## src/rtl/icache_pkg.sv

```systemverilog
// Shared definitions for the instruction-cache fetch responder.
//   state_e        : controller states (idle lookup, line refill, refill-complete)
//   NOP_INSTR_DEF  : default instruction driven while stalled or in reset (addi x0,x0,0)
//   off_w/idx_w/tag_w : address-field widths derived from LINES and WPL
package icache_pkg;

  typedef enum logic [1:0] {
    StIdle   = 2'd0,
    StRefill = 2'd1,
    StDone   = 2'd2
  } state_e;

  localparam logic [31:0] NOP_INSTR_DEF = 32'h0000_0013;

  // Word-offset bits within a line.
  function automatic int unsigned off_w(input int unsigned wpl);
    return $clog2(wpl);
  endfunction

  // Line-index bits.
  function automatic int unsigned idx_w(input int unsigned lines);
    return $clog2(lines);
  endfunction

  // Tag bits: everything above index and offset, excluding the byte bits [1:0].
  function automatic int unsigned tag_w(input int unsigned lines, input int unsigned wpl);
    return 30 - off_w(wpl) - idx_w(lines);
  endfunction

endpackage

```

## src/rtl/icache_data_array.sv

```systemverilog
// Instruction cache data storage: LINES*WPL words of 32 bits.
// Ports:
//   clk   : write clock (rising edge)
//   we    : write enable
//   waddr : write word address {line index, word offset}
//   wdata : write data
//   raddr : read word address {line index, word offset}
//   rdata : combinational read data
// Contents are not reset; validity is tracked by the controller.
module icache_data_array #(
  parameter int unsigned LINES = 16,
  parameter int unsigned WPL   = 4
) (
  input  logic                               clk,
  input  logic                               we,
  input  logic [$clog2(LINES*WPL)-1:0]       waddr,
  input  logic [31:0]                        wdata,
  input  logic [$clog2(LINES*WPL)-1:0]       raddr,
  output logic [31:0]                        rdata
);

  localparam int unsigned DEPTH = LINES * WPL;

  logic [31:0] mem [DEPTH];

  always_ff @(posedge clk) begin
    if (we) begin
      mem[waddr] <= wdata;
    end
  end

  assign rdata = mem[raddr];

endmodule

```

## src/rtl/icache_fetch.sv

```systemverilog
// Direct-mapped instruction cache answering a single-cycle core's fetch port.
// Hits return the instruction in the same cycle; misses stall the core while the
// line is refilled word-by-word from backing memory over a req/valid handshake.
// Ports:
//   clk, RST            : clock (rising edge), asynchronous active-low reset
//   PC                  : byte fetch address (bits [1:0] ignored)
//   Instr, stall        : fetched instruction; stall high while Instr is not valid
//   flush               : invalidate all lines (fence.i)
//   mem_req, mem_addr   : backing-memory word read request and word-aligned address
//   mem_valid, mem_rdata: completes the current request with its data
//   hit_cnt, miss_cnt   : lookup statistics, present only when ICACHE_STATS_EN is defined
module icache_fetch
  import icache_pkg::*;
#(
  parameter int unsigned LINES     = 16,
  parameter int unsigned WPL       = 4,
  parameter logic [31:0] NOP_INSTR = NOP_INSTR_DEF
) (
  input  logic        clk,
  input  logic        RST,
  input  logic [31:0] PC,
  output logic [31:0] Instr,
  output logic        stall,
  input  logic        flush,
  output logic        mem_req,
  output logic [31:0] mem_addr,
  input  logic        mem_valid,
  input  logic [31:0] mem_rdata
`ifdef ICACHE_STATS_EN
  ,
  output logic [31:0] hit_cnt,
  output logic [31:0] miss_cnt
`endif
);

  localparam int unsigned OFF_W  = off_w(WPL);
  localparam int unsigned IDX_W  = idx_w(LINES);
  localparam int unsigned TAG_W  = tag_w(LINES, WPL);
  localparam int unsigned LINE_W = TAG_W + IDX_W;
  localparam int unsigned AW     = IDX_W + OFF_W;

  // Lookup fields from the live PC
  logic [OFF_W-1:0]  pc_off;
  logic [LINE_W-1:0] pc_line;
  logic [IDX_W-1:0]  pc_idx;
  logic [TAG_W-1:0]  pc_tag;
  logic              unused_pc_lsb;

  assign pc_off        = PC[OFF_W+1:2];
  assign pc_line       = PC[31:OFF_W+2];
  assign pc_idx        = pc_line[IDX_W-1:0];
  assign pc_tag        = pc_line[LINE_W-1:IDX_W];
  assign unused_pc_lsb = ^PC[1:0];

  // State
  state_e            state_q, state_d;
  logic [LINES-1:0]  valid_q, valid_d;
  logic [TAG_W-1:0]  tag_q [LINES];
  logic [LINE_W-1:0] line_q, line_d;     // {tag, index} of the line being refilled
  logic [OFF_W-1:0]  cnt_q, cnt_d;
  logic              mem_req_q, mem_req_d;
  logic [31:0]       mem_addr_q, mem_addr_d;
  logic              flush_pend_q, flush_pend_d;

  logic [IDX_W-1:0]  ref_idx;
  logic [TAG_W-1:0]  ref_tag;
  logic              hit;
  logic              word_ack;
  logic              last_word;
  logic              tag_we;
  logic [31:0]       rd_data;

  // Refill works from the latched line, never from the live PC.
  assign ref_idx   = line_q[IDX_W-1:0];
  assign ref_tag   = line_q[LINE_W-1:IDX_W];
  assign hit       = valid_q[pc_idx] && (tag_q[pc_idx] == pc_tag);
  assign word_ack  = (state_q == StRefill) && mem_req_q && mem_valid;
  assign last_word = (cnt_q == OFF_W'(WPL - 1));

  icache_data_array #(
    .LINES (LINES),
    .WPL   (WPL)
  ) u_data (
    .clk   (clk),
    .we    (word_ack),
    .waddr ({ref_idx, cnt_q}),
    .wdata (mem_rdata),
    .raddr (AW'({pc_idx, pc_off})),
    .rdata (rd_data)
  );

  // State register
  always_ff @(posedge clk or negedge RST) begin
    if (!RST) begin
      state_q      <= StIdle;
      valid_q      <= '0;
      line_q       <= '0;
      cnt_q        <= '0;
      mem_req_q    <= 1'b0;
      mem_addr_q   <= '0;
      flush_pend_q <= 1'b0;
    end else begin
      state_q      <= state_d;
      valid_q      <= valid_d;
      line_q       <= line_d;
      cnt_q        <= cnt_d;
      mem_req_q    <= mem_req_d;
      mem_addr_q   <= mem_addr_d;
      flush_pend_q <= flush_pend_d;
    end
  end

  always_ff @(posedge clk) begin
    if (tag_we) begin
      tag_q[ref_idx] <= ref_tag;
    end
  end

  // Next-state logic
  always_comb begin
    state_d = state_q;
    unique case (state_q)
      StIdle:   if (!hit) state_d = StRefill;
      StRefill: if (word_ack && last_word) state_d = StDone;
      StDone:   state_d = StIdle;
      default:  state_d = StIdle;
    endcase
  end

  // Refill datapath, valid bits and deferred flush
  always_comb begin
    line_d       = line_q;
    cnt_d        = cnt_q;
    mem_req_d    = mem_req_q;
    mem_addr_d   = mem_addr_q;
    valid_d      = valid_q;
    flush_pend_d = flush_pend_q;
    tag_we       = 1'b0;
    unique case (state_q)
      StIdle: begin
        // Flush clears first; a concurrent miss still fills and validates its line.
        if (flush) valid_d = '0;
        if (!hit) begin
          line_d     = pc_line;
          cnt_d      = '0;
          mem_req_d  = 1'b1;
          mem_addr_d = {pc_line, {OFF_W{1'b0}}, 2'b00};
        end
      end
      StRefill: begin
        if (flush) flush_pend_d = 1'b1;
        if (word_ack) begin
          cnt_d = cnt_q + OFF_W'(1);
          if (last_word) begin
            mem_req_d        = 1'b0;
            tag_we           = 1'b1;
            valid_d[ref_idx] = 1'b1;
          end else begin
            mem_addr_d = {line_q, cnt_q + OFF_W'(1), 2'b00};
          end
        end
      end
      StDone: begin
        // Deferred flush lands on the return to idle, taking the new line with it.
        if (flush || flush_pend_q) valid_d = '0;
        flush_pend_d = 1'b0;
      end
      default: ;
    endcase
  end

  // Outputs; reset forces the quiet values asynchronously.
  always_comb begin
    stall = 1'b0;
    Instr = NOP_INSTR;
    if (RST) begin
      unique case (state_q)
        StIdle: begin
          stall = !hit;
          if (hit) Instr = rd_data;
        end
        StRefill, StDone: stall = 1'b1;
        default:          stall = 1'b1;
      endcase
    end
  end

  assign mem_req  = mem_req_q;
  assign mem_addr = mem_addr_q;

`ifdef ICACHE_STATS_EN
  logic [31:0] hit_cnt_q, miss_cnt_q;

  always_ff @(posedge clk or negedge RST) begin
    if (!RST) begin
      hit_cnt_q  <= '0;
      miss_cnt_q <= '0;
    end else if (state_q == StIdle) begin
      if (hit) hit_cnt_q  <= hit_cnt_q + 32'd1;
      else     miss_cnt_q <= miss_cnt_q + 32'd1;
    end
  end

  assign hit_cnt  = hit_cnt_q;
  assign miss_cnt = miss_cnt_q;
`endif

endmodule
```

## config.mk

```make
export PLATFORM = ihp-sg13g2
export DESIGN_NAME = icache_fetch
export DESIGN_NICKNAME = d
export VERILOG_FILES = /design/src/rtl/icache_pkg.sv /design/src/rtl/icache_data_array.sv /design/src/rtl/icache_fetch.sv
export SDC_FILE = /design/constraint.sdc
export NUM_CORES = 2
export LEC_CHECK = 0
export ABC_AREA = 0
export ABC_CLOCK_PERIOD_IN_PS = 5850
export BUFFER_PORTS_ARGS = -buffer_cell sg13g2_buf_2
export CAP_MARGIN = 40
export CORE_ASPECT_RATIO = 0.7
export CORE_MARGIN = 25
export CORE_UTILIZATION = 66
export DETAILED_ROUTE_END_ITERATION = 12
export PLACE_DENSITY = 0.95
export SKIP_LAST_GASP = 1
export SLEW_MARGIN = 40
export SYNTH_ARGS = -nofsm -noshare
export SYNTH_HDL_FRONTEND = slang
export SYNTH_SLANG_ARGS = --single-unit
```

## constraint.sdc

```tcl
create_clock -name clk -period 5.85 [get_ports clk]
set_clock_uncertainty 0.15 [all_clocks]
set_input_delay 0.585 -clock clk [delete_from_list [all_inputs] [get_ports clk]]
set_output_delay 0.585 -clock clk [all_outputs]
set_load 0.05 [all_outputs]
```

## ihp-sg13g2_excerpts/config.mk

```make
# Excerpt of ihp-sg13g2/config.mk
# The design's config.mk overrides what is set with ?=.
export DONT_USE_CELLS += \
sg13g2_lgcp_1 \
sg13g2_sighold \
sg13g2_slgcp_1 \
sg13g2_dfrbp_2
export MIN_ROUTING_LAYER    ?= Metal2
export MAX_ROUTING_LAYER    ?= Metal5
```

## ihp-sg13g2_excerpts/tech.lef

```lef
# Excerpt of ihp-sg13g2/lef/sg13g2_tech.lef
LAYER Metal1
  TYPE ROUTING ;
  DIRECTION HORIZONTAL ;
  PITCH 0.42 ;
  WIDTH 0.16 ;
END Metal1
LAYER Metal2
  TYPE ROUTING ;
  DIRECTION VERTICAL ;
  PITCH 0.48 ;
  WIDTH 0.20 ;
END Metal2
LAYER Metal3
  TYPE ROUTING ;
  DIRECTION HORIZONTAL ;
  PITCH 0.42 ;
  WIDTH 0.20 ;
END Metal3
LAYER Metal4
  TYPE ROUTING ;
  DIRECTION VERTICAL ;
  PITCH 0.48 ;
  WIDTH 0.20 ;
END Metal4
LAYER Metal5
  TYPE ROUTING ;
  DIRECTION HORIZONTAL ;
  PITCH 0.42 ;
  WIDTH 0.20 ;
END Metal5
# Excerpt of ihp-sg13g2/lef/sg13g2_stdcell.lef
SITE CoreSite
  CLASS CORE ;
  SIZE 0.48 BY 3.78 ;
END CoreSite
```

## ihp-sg13g2_excerpts/setRC.tcl

```tcl
# Excerpt of ihp-sg13g2/setRC.tcl
# Resistance in kohm and capacitance in pF, per um of wire. Final timing uses extracted values instead.
set_layer_rc -layer Metal2 -resistance 2.53519E-03 -capacitance 1.69121E-04
set_layer_rc -layer Metal3 -resistance 1.54329E-03 -capacitance 1.82832E-04
set_layer_rc -layer Metal4 -resistance 6.31424E-04 -capacitance 1.66454E-04
set_layer_rc -layer Metal5 -resistance 6.84051E-04 -capacitance 8.57431E-05
set_wire_rc -signal -resistance 2.07259E-03 -capacitance 1.73072E-04
set_wire_rc -clock -resistance 2.48603E-03 -capacitance 1.44812E-04
```

## ihp-sg13g2_excerpts/cells.lib

```liberty
/* An excerpt, not the whole library; the values are those that the flow read. It holds, for a
   selection of cell families, the type with the most instances after synthesis. It also covers part
   of the worst setup path after layout. Delay tables are given for some arcs of that path. Further
   tables are examples, with their first few index points only. Other cells, attributes and tables
   are omitted. */
/* ihp-sg13g2/lib/sg13g2_stdcell_typ_1p20V_25C.lib */
library (sg13g2_stdcell_typ_1p20V_25C) {
  delay_model : table_lookup;
  capacitive_load_unit (1,pf);
  leakage_power_unit : "1pW";
  time_unit : "1ns";
  voltage_unit : "1V";
  nom_temperature : 25;
  nom_voltage : 1.2;
  operating_conditions (sg13g2_stdcell_typ_1p20V_25C) {
    process : 1;
    temperature : 25;
    voltage : 1.2;
  }
  power_lut_template (POWER_7x7ds1) {
    variable_1 : input_transition_time;
    variable_2 : total_output_net_capacitance;
  }
  lu_table_template (TIMING_DELAY_7x7ds1) {
    variable_1 : input_net_transition;
    variable_2 : total_output_net_capacitance;
  }
  power_lut_template (passive_POWER_7x1ds1) {
    variable_1 : input_transition_time;
  }
  cell (sg13g2_buf_1) {
    area : 7.2576;
    cell_leakage_power : 110.317;
    pin (X) {
      direction : "output";
      function : "A";
      timing () {
        related_pin : "A";
        timing_sense : positive_unate;
        timing_type : combinational;
        cell_rise (TIMING_DELAY_7x7ds1) {
          index_1 ("0.0186, 0.0966, 0.174, 0.3294, 0.6408, 1.263, 2.5074");
          index_2 ("0.001, 0.0234, 0.039, 0.0648, 0.108, 0.18, 0.3");
          values ( \
            "0.0497009, 0.115315, 0.158891, 0.230819, 0.350969, 0.551218, 0.884669", \
            "0.0829743, 0.149228, 0.192875, 0.26469, 0.385024, 0.585176, 0.91895", \
            "0.103788, 0.170779, 0.214343, 0.286279, 0.406452, 0.606907, 0.940268", \
            "0.132908, 0.202704, 0.246186, 0.317797, 0.437829, 0.63809, 0.971759", \
            "0.172056, 0.249008, 0.292117, 0.363637, 0.483223, 0.683356, 1.01661", \
            "0.224761, 0.315172, 0.358203, 0.429152, 0.5489, 0.747993, 1.08054", \
            "0.295565, 0.406667, 0.45348, 0.525325, 0.64542, 0.845755, 1.1786" \
          );
        }
      }
    }
    pin (A) {
      direction : "input";
      capacitance : 0.00226339;
    }
  }
  cell (sg13g2_dfrbpq_1) {
    area : 48.9888;
    cell_leakage_power : 510.516;
    pin (Q) {
      direction : "output";
      function : "IQ";
    }
    pin (CLK) {
      direction : "input";
      capacitance : 0.00276968;
      internal_power () {
        rise_power (passive_POWER_7x1ds1) {
          index_1 ("0.0186, 0.0966");
          values ( \
            "0.0110468, 0.0106605" \
          );
        }
      }
    }
    pin (D) {
      direction : "input";
      capacitance : 0.00141962;
    }
    pin (RESET_B) {
      direction : "input";
      capacitance : 0.00508666;
    }
    ff (IQ,IQN) {
      clear : "RESET_B'";
      clocked_on : "CLK";
      next_state : "D";
    }
  }
  cell (sg13g2_mux2_1) {
    area : 18.144;
    cell_leakage_power : 246.339;
    pin (X) {
      direction : "output";
      function : "(!S*A0)+(S*A1)";
      internal_power () {
        related_pin : "S";
        rise_power (POWER_7x7ds1) {
          index_1 ("0.0186, 0.0966");
          index_2 ("0.001, 0.0234");
          values ( \
            "0.00907677, 0.00945737", \
            "0.00898543, 0.00934673" \
          );
        }
      }
    }
    pin (A0) {
      direction : "input";
      capacitance : 0.00278055;
    }
    pin (A1) {
      direction : "input";
      capacitance : 0.00288461;
    }
    pin (S) {
      direction : "input";
      capacitance : 0.00505031;
    }
  }
  cell (sg13g2_nand2_1) {
    area : 7.2576;
    cell_leakage_power : 81.2456;
    pin (Y) {
      direction : "output";
      function : "!(A*B)";
    }
    pin (A) {
      direction : "input";
      capacitance : 0.00288593;
    }
    pin (B) {
      direction : "input";
      capacitance : 0.00297812;
    }
  }
  cell (sg13g2_nor2b_1) {
    area : 9.072;
    pin (Y) {
      direction : "output";
      function : "!(A+!B_N)";
      timing () {
        related_pin : "B_N";
        timing_sense : positive_unate;
        timing_type : combinational;
        cell_fall (TIMING_DELAY_7x7ds1) {
          index_1 ("0.0186, 0.0966, 0.174, 0.3294, 0.6408, 1.263, 2.5074");
          index_2 ("0.001, 0.0234, 0.039, 0.0648, 0.108, 0.18, 0.3");
          values ( \
            "0.0589287, 0.112919, 0.147915, 0.205441, 0.3015, 0.46138, 0.72774", \
            "0.0923238, 0.147495, 0.182569, 0.240117, 0.336242, 0.49602, 0.762228", \
            "0.113054, 0.169206, 0.204346, 0.261917, 0.358008, 0.517771, 0.78403", \
            "0.141796, 0.200574, 0.23575, 0.293502, 0.38953, 0.549345, 0.81555", \
            "0.180153, 0.243676, 0.279303, 0.336598, 0.432651, 0.592597, 0.858562", \
            "0.227179, 0.300972, 0.337455, 0.394904, 0.490573, 0.650177, 0.915576", \
            "0.280666, 0.371576, 0.412031, 0.471462, 0.567971, 0.728887, 0.994759" \
          );
        }
      }
    }
    pin (A) {
      direction : "input";
      capacitance : 0.00292348;
    }
    pin (B_N) {
      direction : "input";
      capacitance : 0.00226593;
    }
  }
}
```

=== Yosys cells after proc, flatten, opt, wreduce, memory -nomap -nowiden ===
Memory sizes are Yosys's and may differ from the RTL's.
Cells that the tools add are included.

* Equal/unequal tests: 12
* Multiplexer cells: 37
* $lt $le $gt $ge: 3
* Reductions and logical operators: 18
* Add/sub/neg operators: 1
* Bitwise gates (word level): 2

{| class="wikitable"
|+ Operator list
! kind !! number
|-
| $mux 32 || 6
|-
| $mux 16 || 4
|-
| $pmux 32 s2 || 1
|-
| $pmux 16 s3 || 1
|-
| $eq 24x24->1 || 1
|-
| $or 16x16->16 || 1
|-
| $mux 1 || 15
|-
| $ne 2x2->1 const B || 7
|-
| $lt 4x5->1 const B || 2
|-
| $mux 2 || 4
|-
| $pmux 2 s2 || 2
|-
| $reduce_and 4->1 || 2
|-
| $reduce_and 2->1 || 3
|-
| $logic_and 1x1->1 || 5
|-
| $reduce_and 5->1 || 1
|-
| $bmux 1 s4 || 1
|-
| $demux 1 s4 || 1
|-
| $eq 2x2->1 const B || 2
|-
| $ge 4x1->1 const B || 1
|-
| $pmux 1 s2 || 2
|-
| $reduce_bool 2->1 || 2
|-
| $reduce_and 3->1 || 1
|-
| $reduce_bool 3->1 || 1
|-
| $add 2x1->2 const B || 1
|-
| other kinds (6) || 6
|}

* Flip-flop bits (word level): 82
* Output and inout port bits: 66
* Word-level logic and storage cells: 82
* Memories: 2
* RAM bits: 2432

{| class="wikitable"
|+ Memories
! name !! depth !! bits a word !! rd ports !! clocked after memory_dff !! wr ports !! RTL line !! RTL
|-
| u_data.mem || 64 || 32 || 1 || 0 || 1 || icache_data_array.sv:24 || <nowiki>logic [31:0] mem [DEPTH];</nowiki>
|-
| tag_q || 16 || 24 || 1 || 0 || 1 || icache_fetch.sv:58 || <nowiki>logic [TAG_W-1:0] tag_q [LINES];</nowiki>
|}

=== Depth between registers and ports, before layout ===
* Depth in word-level cells: 8
* Mapped depth: 15

=== Hierarchy ===
A second synthesis with hierarchy kept.

* Cells, all modules: 7620
* Area, all modules: 217657.3 um2

{| class="wikitable"
|+ By module, submodules not included
! module !! cells an instance !! times used !! area an instance (um2)
|-
| icache_data_array || 5987 || 1 || 176670.4
|-
| icache_fetch || 1633 || 1 || 40986.9
|}

=== Least setup slack after synthesis ===
No wires, ideal clock.

* Kind: input-to-output
* From: in PC[6]
* To: out Instr[24]
* Required time: 5.115 ns
* Data arrival time: 2.427 ns
* Cell stages on the path: 13
* Slack: 2.688 ns
* Cell sequence: buf_8 > buf_8 > buf_4 > mux4_1 > mux2_1 > xor2_1 > a221oi_1 > nand4_1 > nor4_2 > nand3_1 > buf_4 > buf_8 > nor2_1

* Cells in the longest elaborated chain, start to end: 6

{| class="wikitable"
|+ Ends and longest elaborated chain
! element !! RTL line !! RTL
|-
| start: declaration || icache_fetch.sv:21 || <nowiki>input logic [31:0] PC,</nowiki>
|-
| $mem_v2 16x24 or $bmux 1 s4 (tied branches) || -- ||
|-
| $eq 24x24->1 or $mux 1 (tied branches) || icache_fetch.sv:76 || <nowiki>assign hit = valid_q[pc_idx] && (tag_q[pc_idx] == pc_tag);</nowiki>
|-
| $logic_and 1x1->1 || icache_fetch.sv:76 ||
|-
| $mux 32 * || icache_fetch.sv:180 || <nowiki>if (hit) Instr = rd_data;</nowiki>
|-
| $mux 32 * || icache_fetch.sv:177 || <nowiki>unique case (state_q)</nowiki>
|-
| $mux 32 * || icache_fetch.sv:176 || <nowiki>if (RST) begin</nowiki>
|-
| end: declaration || icache_fetch.sv:22 || <nowiki>output logic [31:0] Instr,</nowiki>
|}

Mark *: on every way between the ends. The rest lies on a longest branch, timed or not. The select of a mux whose other input is x is not followed.

=== Worst setup path after layout ===
* From: in PC[4]
* To: out Instr[18]

The elaborated chain is that of the path after synthesis.

=== The excerpt's cells in the synthesized netlist ===
{| class="wikitable"
|+ Instances and area
! cell type !! number !! total area (um2)
|-
| mux2_1 || 2607 || 47301.4
|-
| dfrbpq_1 || 2512 || 123059.9
|-
| buf_1 || 523 || 3795.7
|-
| nand2_1 || 68 || 493.5
|-
| nor2b_1 || 47 || 426.4
|-
| other types (28) || 1342 || 34992.1
|-
| total || 7099 || 210069.0
|}

=== Cell delays on the worst setup path of the routed design ===
Extracted parasitics: loads include the wires, and delays are computed at the effective capacitance, not at the whole load.

* Kind: input-to-output
* Arrival at the input port: 0.5850 ns

{| class="wikitable"
|+ Arc by arc
! cell type !! timing arc !! edge in and out !! wire delay to the input (ns) !! input transition (ns) !! fanout !! output load (pF) !! cell delay (ns) !! output arrival (ns)
|-
| buf_2 || A -> X || rise -> rise || 0.0000 || 0.0001 || 8 || 0.0965 || 0.1827 || 0.7677
|-
| buf_2 || A -> X || rise -> rise || 0.0027 || 0.2022 || 8 || 0.0767 || 0.2379 || 1.0083
|-
| buf_1 || A -> X || rise -> rise || 0.0012 || 0.1624 || 7 || 0.0602 || 0.2696 || 1.2791
|-
| buf_1 || A -> X || rise -> rise || 0.0010 || 0.2495 || 8 || 0.0982 || 0.3925 || 1.6726
|-
| buf_1 || A -> X || rise -> rise || 0.0045 || 0.4021 || 8 || 0.0940 || 0.4058 || 2.0830
|-
| buf_1 || A -> X || rise -> rise || 0.0047 || 0.3860 || 5 || 0.0620 || 0.3176 || 2.4052
|-
| buf_1 || A -> X || rise -> rise || 0.0007 || 0.2573 || 8 || 0.0900 || 0.3707 || 2.7767
|-
| buf_1 || A -> X || rise -> rise || 0.0041 || 0.3696 || 7 || 0.0971 || 0.4119 || 3.1926
|-
| mux4_1 || S0 -> X || rise -> fall || 0.0012 || 0.3977 || 1 || 0.0290 || 0.4035 || 3.5973
|-
| mux4_1 || A3 -> X || fall -> fall || 0.0011 || 0.1198 || 1 || 0.0158 || 0.2629 || 3.8613
|-
| mux4_1 || A1 -> X || fall -> fall || 0.0004 || 0.0866 || 1 || 0.0277 || 0.2784 || 4.1401
|-
| nor2b_1 || B_N -> Y || fall -> fall || 0.0010 || 0.1182 || 1 || 0.0037 || 0.1048 || 4.2460
|-
| buf_2 || A -> X || fall -> fall || 0.0000 || 0.0490 || 1 || 0.0543 || 0.1448 || 4.3908
|}

* Data arrival time: 4.3921 ns
* Required time: 5.1150 ns
* Slack: 0.7229 ns

==> qor.txt <==
status = finished with violations
failing checks = max-fanout violations
Clock Sinks = 2,512
standard-cell rows = 124
worst skew pair latency = 460 ps
Cell Area, Synth = 210,000 µm²
Fin. Hold Viols = 0
GRT overflow = 0
Synth area leaders = dfrbpq_1 59%, mux2_1 23%, mux4_1 14%, buf_1 1.8%, buf_2 1.1%
Reg power frac = 0.584
pre-CTS setup slack = 966 ps
Main synth FF type = dfrbpq_1
period utilization = 0.876
CORE AREA = 316,000 µm²
RSZ-0062 raised after global routing = no
crit path DAT = 4390 ps
Startpoint Class = input port
CTS tree = done
final setup margin = 723 ps
WL/cell = 56.1 µm
Crit Path Class = in2out
minimum clock period = 5130 ps
Pwr Total = 60.9 mW
max-slew violation count = 0
Yosys reg bits = 2,512
normalized max-slew margin = 0.498
nets = 10,309
WP data required = 5120 ps
routed wl Metal3 = 224 mm
Post-Synthesis Cells = 7,099
Hold WC Path Type = reg2reg
Worst-path clk slew = 30 ps
wl on Metal2 = 280 mm
Psw = 13.1 mW
first-pass GRT wire length = 731 mm
CTS Hold Bufs = 0
vias in the first global route = 77,009
final setup vio count = 0
Clock Path Buffers = 4
Initial Util = 0.666
clock power share = 0.258
Syn. warnings = 1
largest net degree at the start of global routing = 17
# Post-CTS Setup Buffers = 0
critical-path maximum fanout = 8
share of layout cells above drive strength 1 = 0.0592
GR Util All Layers = 0.170
pins over their fanout limit = 1
DPL Wire Length = 329 mm
syn avg cell area = 29.6 µm²
P&R area growth vs syn = 17.6%
wire length on Metal4 = 67.4 mm
Synth area leader = dfrbpq_1
max-cap violations = 0
Final ANT Viol Nets = 0
Logic pwr share = 0.158
pwr/cell area = 246 nW/µm²
clk root buf = buf_16
Iteration-0 DRC Markers = 8,774
Max VDD drop = 3160 µV
Sw Share = 0.215
DR vias = 80,902
DIE WIDTH = 724 µm
Worst setup EP type = output port
die height = 522 µm
die area = 378,000 µm²
PortBufs = 129
htree depth = 6
GP Congestion = 0.479
Vias/cell = 7.90
sequential share of the synthesized area = 0.586
drt pass-1 iters = 5
drt drc = 0
TAP cells = 0
library cells used by synthesis = 33
Internal Power = 47.8 mW
Worst-Margin Slew = 1260 ps
post-CTS sizing = 0
initial antenna violation count = 1
TritonCTS Buffers = 395
Yosys top cell area share = 0.586
leakage = 6510 nW
IO Pins = 134
Max Clk Rate = 195 MHz
final setup TNS = 0 ps
final WL = 575 mm
## power groups by stage
stage	Combinational [mW]	Clock, mW	Sequential (mW)
final	9.64	15.7	35.5
after global routing	10.0	16.0	35.8
after CTS	9.03	15.2	35.1
after detailed placement	8.53	0	34.9
after global placement	8.17	0	34.5
after floorplan	6.88	0	33.9
## cell usage after synthesis (3+ instances only)
library cell,number
nor2b_1,47
mux2_1,2607
or2_1,6
mux4_1,750
o21ai_1,33
and3_1,3
inv_1,12
a22oi_1,10
buf_1,523
xnor2_1,10
buf_8,21
nand4_1,8
nor2_1,58
and4_1,3
a21oi_1,31
buf_4,57
xor2_1,12
buf_2,248
nand3_1,16
nor3_1,11
dfrbpq_1,2512
nand2b_1,23
buf_16,10
nand2_1,68
and2_1,8
## flip-flops by register name, indices dropped and copies added (netlist names)
signal and count:
state_q 2, flush_pend_q 1, line_q 28, cnt_q 2, tag_q 384, valid_q 16, u_data.mem 2048, mem_addr 30
mem_req 1
## final cells by class
type | instances | area, µm²
tie cells | 2434 | 17700
clock buffers | 401 | 18200
flip-flops and latches | 2512 | 123000
fillers | 9207 | 68600
repair buffers | 1172 | 8930
diodes | 2 | 10.9
inverters | 13 | 72.6
multi-input cells | 3713 | 79100
## critical path, cell delays in order
cell	delay (ps)
buf_2	180
buf_2	240
buf_1	270
buf_1	390
buf_1	410
buf_1	320
buf_1	370
buf_1	410
mux4_1	400
mux4_1	260
mux4_1	280
nor2b_1	100
buf_2	140
## cell usage in the layout, fill, tap and decap left out
cell type and n:
nand3_1 16, nor3_1 11, o21ai_1 33, nand3b_1 2, a221oi_1 2, xor2_1 12
nor4_1 2, buf_1 969, nand2b_1 23, nor2b_1 47, and2_1 8, tiehi 2432
dfrbpq_1 2512, inv_1 12, and4_1 3, buf_8 3, buf_4 3, a21o_1 2
a22oi_1 10, xnor2_1 10, nor2_1 57, antennanp 2, nor2_2 1, buf_2 197
nand4_1 8, nand2_1 68, or2_1 6, a21oi_1 31, inv_2 1, mux4_1 750
and3_1 3, nor4_2 1, tielo 2, buf_16 401, mux2_1 2607
## path summary, 6_finish.rpt
| check | startpoint | end | slack, ps | cells after the start |
|---|---|---|---|---|
| min in group asynchronous | RST | mem_addr[14]$_DFFE_PN0P_ | 530 | 2 |
| worst max-delay path | PC[4] | Instr[18] | 720 | 13 |
| worst min register to register | valid_q[9]$_DFFE_PN0P_ | valid_q[9]$_DFFE_PN0P_ | 150 | 2 |
| max in group asynchronous | RST | valid_q[3]$_DFFE_PN0P_ | 3950 | 6 |
| worst max register to register | state_q[0]$_DFFE_PN0P_ | u_data.mem[6][23]$_DFFE_PP_ | 1680 | 8 |
| worst min-delay path | valid_q[9]$_DFFE_PN0P_ | valid_q[9]$_DFFE_PN0P_ | 150 | 2 |
## logic make-up after synthesis
group,after synthesis,share of synthesized area
AOI/OAI and AO/OA,78,0.00354
DFF,2512,0.586
and+or+nand+nor,256,0.0103
buffers and inverters,872,0.0376
other,2,0.0000691
xor gates and xnor gates,22,0.00152
muxes,3357,0.361
## routing by layer
metal | vias to the layer above | GRT usage | part of all wire
Metal1 | 32999 | - | -
Metal2 | 41046 | 0.422 | 0.49
Metal3 | 6624 | 0.253 | 0.39
Metal4 | 233 | 0.0212 | 0.12
Metal5 | - | 0.00297 | 0.0067
## stage by stage
step | cell area (µm²) | utilization | std cells | hold WS [ps]
floorplan | 228000 | - | 9531 | 111
global placement | 229000 | 0.725 | 9841 | 121
detailed placement | 229000 | 0.725 | 9843 | 125
CTS | 247000 | 0.782 | 10244 | 8.51
global route | 247000 | 0.783 | 10245 | 12.1
finish | 247000 | 0.783 | 10247 | 152
Power figures use the tool's default switching activity.
